## src/rtl/spike_event_fifo.sv

```systemverilog
// Spike edge capture: timestamps rising edges of a LIF spike into a small FIFO.
// Define SPIKE_ISI_EN to store inter-spike intervals instead of absolute time.
module spike_event_fifo #(
    parameter int DEPTH    = 4,
    parameter int TS_WIDTH = 8
) (
    input  logic                       clk,
    input  logic                       reset,
    input  logic                       enable,
    input  logic                       clear,
    input  logic                       spike,
    output logic [TS_WIDTH-1:0]        rd_data,
    output logic                       rd_valid,
    input  logic                       rd_ready,
    output logic [$clog2(DEPTH):0]     level,
    output logic [7:0]                 spike_count,
    output logic                       overflow
);

    localparam int AW = $clog2(DEPTH);
    localparam int LW = AW + 1;

    localparam logic [AW-1:0]       PTR_ONE  = AW'(1);
    localparam logic [LW-1:0]       LVL_ONE  = LW'(1);
    localparam logic [LW-1:0]       LVL_FULL = LW'(DEPTH);
    localparam logic [TS_WIDTH-1:0] TS_ONE   = TS_WIDTH'(1);
    localparam logic [TS_WIDTH-1:0] TS_MAX   = '1;

    logic                spike_q;
    logic [AW-1:0]       wptr;
    logic [AW-1:0]       rptr;
    logic [TS_WIDTH-1:0] mem [DEPTH];
    logic [TS_WIDTH-1:0] stamp;

    logic edge_seen;
    logic full;
    logic accept;
    logic pop;
    logic push;
    logic drop;

    assign edge_seen = spike & ~spike_q & enable;
    assign full      = (level == LVL_FULL);
    assign rd_valid  = (level != '0);
    assign rd_data   = rd_valid ? mem[rptr] : '0;

    // clear and reset both outrank any push or pop in the same cycle
    assign accept = edge_seen & ~clear & ~reset;
    assign pop    = rd_valid & rd_ready & ~clear & ~reset;
    assign push   = accept & (~full | pop);
    assign drop   = accept & full & ~pop;

    always_ff @(posedge clk) begin
        if (reset) begin
            spike_q <= 1'b0;
        end else begin
            spike_q <= spike;
        end
    end

`ifdef SPIKE_ISI_EN
    logic [TS_WIDTH-1:0] isi;

    // interval restarts at 1 so the next entry counts the event cycle itself
    always_ff @(posedge clk) begin
        if (reset || clear) begin
            isi <= '0;
        end else if (enable) begin
            if (edge_seen) begin
                isi <= TS_ONE;
            end else if (isi != TS_MAX) begin
                isi <= isi + TS_ONE;
            end
        end
    end

    assign stamp = isi;
`else
    logic [TS_WIDTH-1:0] ts;

    always_ff @(posedge clk) begin
        if (reset || clear) begin
            ts <= '0;
        end else if (enable) begin
            ts <= ts + TS_ONE;
        end
    end

    assign stamp = ts;
`endif

    always_ff @(posedge clk) begin
        if (push) begin
            mem[wptr] <= stamp;
        end
    end

    always_ff @(posedge clk) begin
        if (reset || clear) begin
            wptr  <= '0;
            rptr  <= '0;
            level <= '0;
        end else begin
            if (push) begin
                wptr <= wptr + PTR_ONE;
            end
            if (pop) begin
                rptr <= rptr + PTR_ONE;
            end
            unique case ({push, pop})
                2'b10:   level <= level + LVL_ONE;
                2'b01:   level <= level - LVL_ONE;
                default: level <= level;
            endcase
        end
    end

    // dropped events still count toward activity
    always_ff @(posedge clk) begin
        if (reset || clear) begin
            spike_count <= 8'd0;
            overflow    <= 1'b0;
        end else begin
            if (accept && spike_count != 8'hFF) begin
                spike_count <= spike_count + 8'd1;
            end
            if (drop) begin
                overflow <= 1'b1;
            end
        end
    end

endmodule
```

## config.mk

```make
export PLATFORM = asap7
export DESIGN_NAME = spike_event_fifo
export DESIGN_NICKNAME = d
export VERILOG_FILES = /design/src/rtl/spike_event_fifo.sv
export SDC_FILE = /design/constraint.sdc
export NUM_CORES = 1
export LEC_CHECK = 0
export BUFFER_PORTS_ARGS = -buffer_cell BUFx4_ASAP7_75t_R
export CAP_MARGIN = 20
export CORE_MARGIN = 1.2
export CORE_UTILIZATION = 53
export CORNER = BC
export CTS_CLUSTER_DIAMETER = 15
export DETAILED_ROUTE_END_ITERATION = 10
export GPL_TIMING_DRIVEN = 0
export MAX_ROUTING_LAYER = M5
export PLACE_DENSITY = 0.74
export SLEW_MARGIN = 10
export SYNTH_ARGS = -nofsm -noshare
export SYNTH_HDL_FRONTEND = slang
export SYNTH_SLANG_ARGS = --single-unit
```

## constraint.sdc

```tcl
# times in ps, capacitances in fF
create_clock -name clk -period 200 [get_ports clk]
set_clock_uncertainty 15 [all_clocks]
set_input_delay 40 -clock clk [delete_from_list [all_inputs] [get_ports clk]]
set_output_delay 40 -clock clk [all_outputs]
set_load 1 [all_outputs]
```

==> impl_metrics.ini, run 1 <==
[clock_network]
cts_tree = built
cts.sinks = 59
cts_max_path_buffers = 2
insertion_delay_ps = 45
numCtsBuffers = 9
root_buffer = BUFx2
clk_pin_slew_ps = 24
htree_levels = 3

[critical_path]
crit_family = flip-flops
r2r_cells = 7
cp_max_fo = 10
endpoint_kind = output port
crit_buf_inv = 2
worstSetupPathType = flop to output port
crit_cells = 5
cp_slowest_stage_delay_ps = 54
cp.arrival_ps = 189
cp_cell_sequence = BUFx6f, NAND2x1, OA211x2, OA21x2, BUFx4
critPathLaunchType = flop
cp.required_ps = 145
cpMaxStageDelayCell = DFFHQNx2

[floorplan]
fp.coreArea_um2 = 77.45
die_area_um2 = 130.3
num_rows = 32
start_util_pct = 55.61
die-width_um = 11.41
die_y_um = 11.41
io_pins = 27

[global_routing]
grt_pass1_wl_mm = 1.342
grtUsageTotal_pct = 10.07
grt.overflow.total = 0
grt_max_degree = 11
grt_pass1_vias = 2951

[outcome]
status = finished, violations left
violations = negative setup slack

[yosys]
synth_compound_area_share_pct = 22.44
synthXorXnorAreaFrac_pct = 1.117
synth.largest_area_cell = DFFHQNx1
ys_seq_area_share_pct = 39.95
synth.distinct_cells = 32
ys_ff_latch = 59
syn_nets = 332
synth-adder-area-share_pct = 0
ys.flop_type = DFFHQNx1
syn_inst = 326
ys_warn_count = 1
synth.cell_area_um2 = 43.07
synth-async-reset-ratio_pct = 0
synth_top_area_share_pct = 39.95
avgSynthCellArea_um2 = 0.1321
synth-simple-area-share_pct = 27.05
synth_area_leaders = DFFHQNx1 (40%), AOI21x1 (9.5%), AND4x1 (6.2%)
synth_comb_area_leader = simple AND/OR/NAND/NOR gates

[route]
viasPerCell = 7.049
drc = 0
drtIter0Drc = 73
first_pass_iters = 4
ant_nets = 0
wl_per_cell_um = 1.871
wirelength_um = 842
num_vias = 3172

[power_and_ir_drop]
power_density_mw_per_mm2 = 19080
ir_drop_uv = 5900
finalPower_mw = 0.9963
p_leak_nw = 38.48

[placed_design]
hpwl_um = 587.5
io_buffers = 25
gp_congestion = 0.6516
dpl-instance-area_um2 = 47.49

[timing]
setup_viol = 8
min_period_ps = 243.7
relSlewSlack_pct = 83.16
fin_tns_setup_ps = -330.6
hold_violations = 0
fin_ws_ps = -43.69
hold_ws_ps = 9.735
rsz0062_at_grt = yes
finalCritPeriodShare_pct = 121.8
tightest_slew_ps = 53.89
slew_violations = 0
max_freq_ghz = 4.104

[cells_and_area]
final_cell_area_um2 = 52.21
fillers = 429
seq_area_um2 = 17.26
drive_gt1_share_pct = 36.79
area_growth_pct = 21.23
multi_input_area_um2 = 21.97
antennaDiodeCount = 0
nets = 387

[job]
drv_cap = 0

[min_path]
worstHoldPathType = input port to flop
hold_depth = 3
final cells by class:
class	instances	area share [%]
multi-input combinational	205	42.08
inverter	36	3.323
timing repair buffer	44	8.852
sequential	59	33.06
clock inverter	1	0.1396
clock buffer	15	3.882
tap	64	3.574
buffer	25	4.915
timing repair inverter	1	0.1676
stage by stage:
step                utilization, %  std cells  worst slack [ps]
CTS                          65.66        440            -43.45
floorplan                        -        326             17.93
global placement             61.31        415            -9.988
detailed placement           61.31        415            -11.07
finish                       67.41        450            -43.69
global route                 67.41        450            -50.87
worst paths after layout:
check,from,endpoint,slack (ps)
worst max-delay path,flop,rd_data[4],-44
worst min-delay path,spike,spike_q,10
worst max register to register,level[2],wptr[1],4
worst min register to register,mem[3][4],mem[3][4],22
cells in the mapped netlist (9+ instances only):
| master | number |
|---|---|
| OR3x1 | 14 |
| DFFHQNx1 | 59 |
| AOI21x1 | 35 |
| OA211x2 | 18 |
| AND3x1 | 16 |
| AND4x1 | 26 |
| NAND2x1 | 22 |
| BUFx2 | 15 |
| OA21x2 | 12 |
| OR4x1 | 9 |
| INVx1 | 36 |
| AND5x1 | 11 |
sequential cells by signal, indices dropped and copies added, names as in the netlist, named ones only:
register and cells:
level 3, mem 32, stamp 8, spike_count 8, wptr 2, overflow 1
spike_q 1, rptr 2
cell usage in the layout (no fill, tap or decap), types with 2 or more instances in the layout:
cell and instances:
AOI211x1 2, OR3x1 14, DFFHQNx2 4, BUFx3 15, BUFx4 18, AND4x1 26
DFFHQNx1 55, AOI21x1 35, BUFx2 26, BUFx4f 5, OAI21x1 6, AND3x1 15
INVx4 3, NOR2x1 4, XOR2x2 2, BUFx6f 17, AND3x2 2, OA21x2 12
AND5x1 11, OA211x2 18, AO21x1 7, BUFx24 2, AND2x2 6, OR4x1 9
INVx1 32, NAND2x1 21, OR5x1 4
metal layers:
layer,global-route usage (%),wire (um),part of all wire [%],vias to the layer above
M2,18.00,340,40,1720
M4,1.943,61,7.2,18
M1,-,-,-,1284
M5,2.224,14,1.7,0
M6,-,0,0,0
M3,15.39,427,51,150
M7,-,0,0,-
power breakdown:
part	switching (mW)	internal (mW)	leakage, nW	total (mW)
clock network	0.169	0.252	1.76	0.421
logic	0.0368	0.0497	27.9	0.0866
registers	0.0186	0.470	8.80	0.488
total	0.225	0.772	38.5	0.996
logic make-up after synthesis:
kind of cell / count (synthesis)
xor+xnor: 3
compound gates: 83
flops: 59
buf+inv: 62
simple gates: 119
worst reg2reg max path: stages (launching register included):
cell	delay (ps)
DFFHQNx2	47
BUFx3	16
BUFx6f	13
BUFx4f	15
AOI211x1	24
OR4x1	22
BUFx6f	17
AND3x2	22
repair_timing:
| action | in CTS | in global routing |
|---|---|---|
| endpoints found under the hold margin | 2 | 1 |
| endpoints found under the setup margin | 11 | 12 |
| gates resized for setup | 26 | 22 |
| pin swaps | 0 | 1 |
| hold buffers | 2 | 1 |
| cloned | 1 | 1 |
| setup buffers | 6 | 10 |
(Power assumes the default switching activity.)
==> inputs of run 2 (changes only) <==
CORE_ASPECT_RATIO = 0.6   (was not set)
clock period = 290 ps   (was 200 ps; I/O delays follow)
==> run 2 against run 1 <==
  * The run now ends clean
  * Register-to-register slack gained 100 ps
  * Flip-flop and latch count is the same
  * Sequential power shrank 31%
  * Utilization shrank 4.7 points
  * Critical path depth is the same
  * Worst setup slack gained 58 ps
  * Wire length shrank 0.12%
  * First-iteration DRC count shrank 47%
  * Largest cell class unchanged
  * Highest routed layer unchanged
==> impl_metrics.ini, run 2 (synthesis gave the netlist of run 1 again) <==
[timing]
setup_viol = 0
relSlewSlack_pct = 82.44
min_period_ps = 275.7
hold_violations = 0
fin_ws_ps = 14.29
rsz0062_at_grt = no
slew_violations = 0
tightest_slew_ps = 56.19
max_freq_ghz = 3.627
finalCritPeriodShare_pct = 95.07
fin_tns_setup_ps = 0

[clock_network]
cts_tree = built
postCtsSetupBuffers = 0
insertion_delay_ps = 46
htree_levels = 3
cts.sinks = 59
numCtsBuffers = 9
root_buffer = BUFx4
clk_pin_slew_ps = 15
cts_max_path_buffers = 2
cts_resized = 0
cts_hold_buf = 0

[placed_design]
dp.cells = 401
pre_cts_ws_ps = 65.15
io_buffers = 25
gp_congestion = 0.6624
hpwl_um = 622.5

[floorplan]
io_pins = 27
start_util_pct = 55.21
die-width_um = 14.04
fp.coreArea_um2 = 78.00
num_rows = 25
die_y_um = 9.382
die_area_um2 = 131.7

[critical_path]
endpoint_kind = output port
cp.required_ps = 217
r2r_start = level[0]
cp_max_fo = 10
worstSetupPathType = flop to output port
cp.arrival_ps = 203
cp_cell_sequence = BUFx2, NAND2x1, OA211x2, OA21x2, BUFx4
critPathLaunchType = flop
cp_slowest_stage_delay_ps = 51
cpMaxStageDelayCell = DFFHQNx1

[min_path]
worstHoldPathType = input port to flop
hold_start = spike

[power_and_ir_drop]
p_leak_nw = 33.73
ir_drop_uv = 3215
p_int_mw = 0.5072
p_sw_share_pct = 22.07
pwr-share-comb_pct = 8.6
finalPower_mw = 0.6510
p_switching_mw = 0.1437
pwr-share-clk_pct = 39.5
power_density_mw_per_mm2 = 13310
p_seq_share_pct = 51.9

[route]
ant_nets = 0
wl_per_cell_um = 2.017
drc = 0
wl_m4_um = 80
first_pass_iters = 3
wirelength_um = 841
viasPerCell = 7.612
wl_m3_um = 345
wirelength_m2_um = 400
drtIter0Drc = 39
num_vias = 3174

[cells_and_area]
stdcell_count = 417
area_growth_pct = 13.58
drive_gt1_share_pct = 30.79
largest_register_ff_count = 32
multi_input_area_um2 = 21.80
antennaDiodeCount = 0
largest-register = mem
layout_commonest_cell = DFFHQNx1
nets = 368
postLayoutCoreUtil_pct = 62.71
mostFrequentLayoutCells = DFFHQNx1 (59), INVx1 (36), AOI21x1 (35), BUFx4 (34), AND4x1 (26)
fillers = 407
seq_area_um2 = 17.20

[global_routing]
grt.overflow.total = 0
grt_pass1_vias = 2730
grtUsageTotal_pct = 10.64
grt_max_degree = 11
grt_pass1_wl_mm = 1.347

[job]
drv_cap = 0

[outcome]
status = complete, no violations
[run 2: cell types whose count changed in the layout (fill, tap and decap cells not counted), sizes merged]
| cell | delta |
|---|---|
| BUF | -17 |
| INV | -2 |
[run 2: per-layer routing]
metal  share of wire (%)  GRT usage [%]
M5                   1.8          2.005
M4                   9.5          3.161
M6                     0              -
M2                    48          22.38
M3                    41          12.66
M7                     0              -
[run 2: worst max-delay path, delay by kind of cell (launching register included)]
family / cells / cell delay [ps]
buf+inv: 2 / 53
flops: 1 / 51
compound gates: 2 / 43
simple gates: 1 / 8
[run 2: stage by stage]
stage	hold WS (ps)	cell area, um^2
2_1_floorplan	20.20	43.07
5_1_grt	13.99	48.92
4_1_cts	15.39	48.92
3_5_place_dp	21.39	47.08
3_3_place_gp	20.96	47.08
6_report	16.52	48.92
[run 2: final cells by class]
| class | count | share of cell area [%] |
|---|---|---|
| Buffer | 26 | 5.097 |
| Multi-Input combinational cell | 205 | 44.56 |
| Sequential cell | 59 | 35.17 |
| Tap cell | 50 | 2.981 |
| Timing Repair Buffer | 25 | 5.216 |
| Inverter | 36 | 3.219 |
| Clock buffer | 16 | 3.756 |
[run 2: power groups by stage]
stage / Combinational (mW) / Sequential (mW) / Clock [mW]
floorplan: 0.0468 / 0.347 / 0
global placement: 0.0551 / 0.349 / 0
detailed placement: 0.0557 / 0.349 / 0
CTS: 0.0557 / 0.338 / 0.260
global route: 0.0587 / 0.339 / 0.269
finish: 0.0558 / 0.338 / 0.257
[run 2: final timing paths]
kind | end | slack, ps | cells after the start
min reg2reg | mem[2][7] | 21 | 1
max reg2reg | mem[0][7] | 107 | 5
min | spike_q | 17 | 2
max | rd_data[2] | 14 | 5
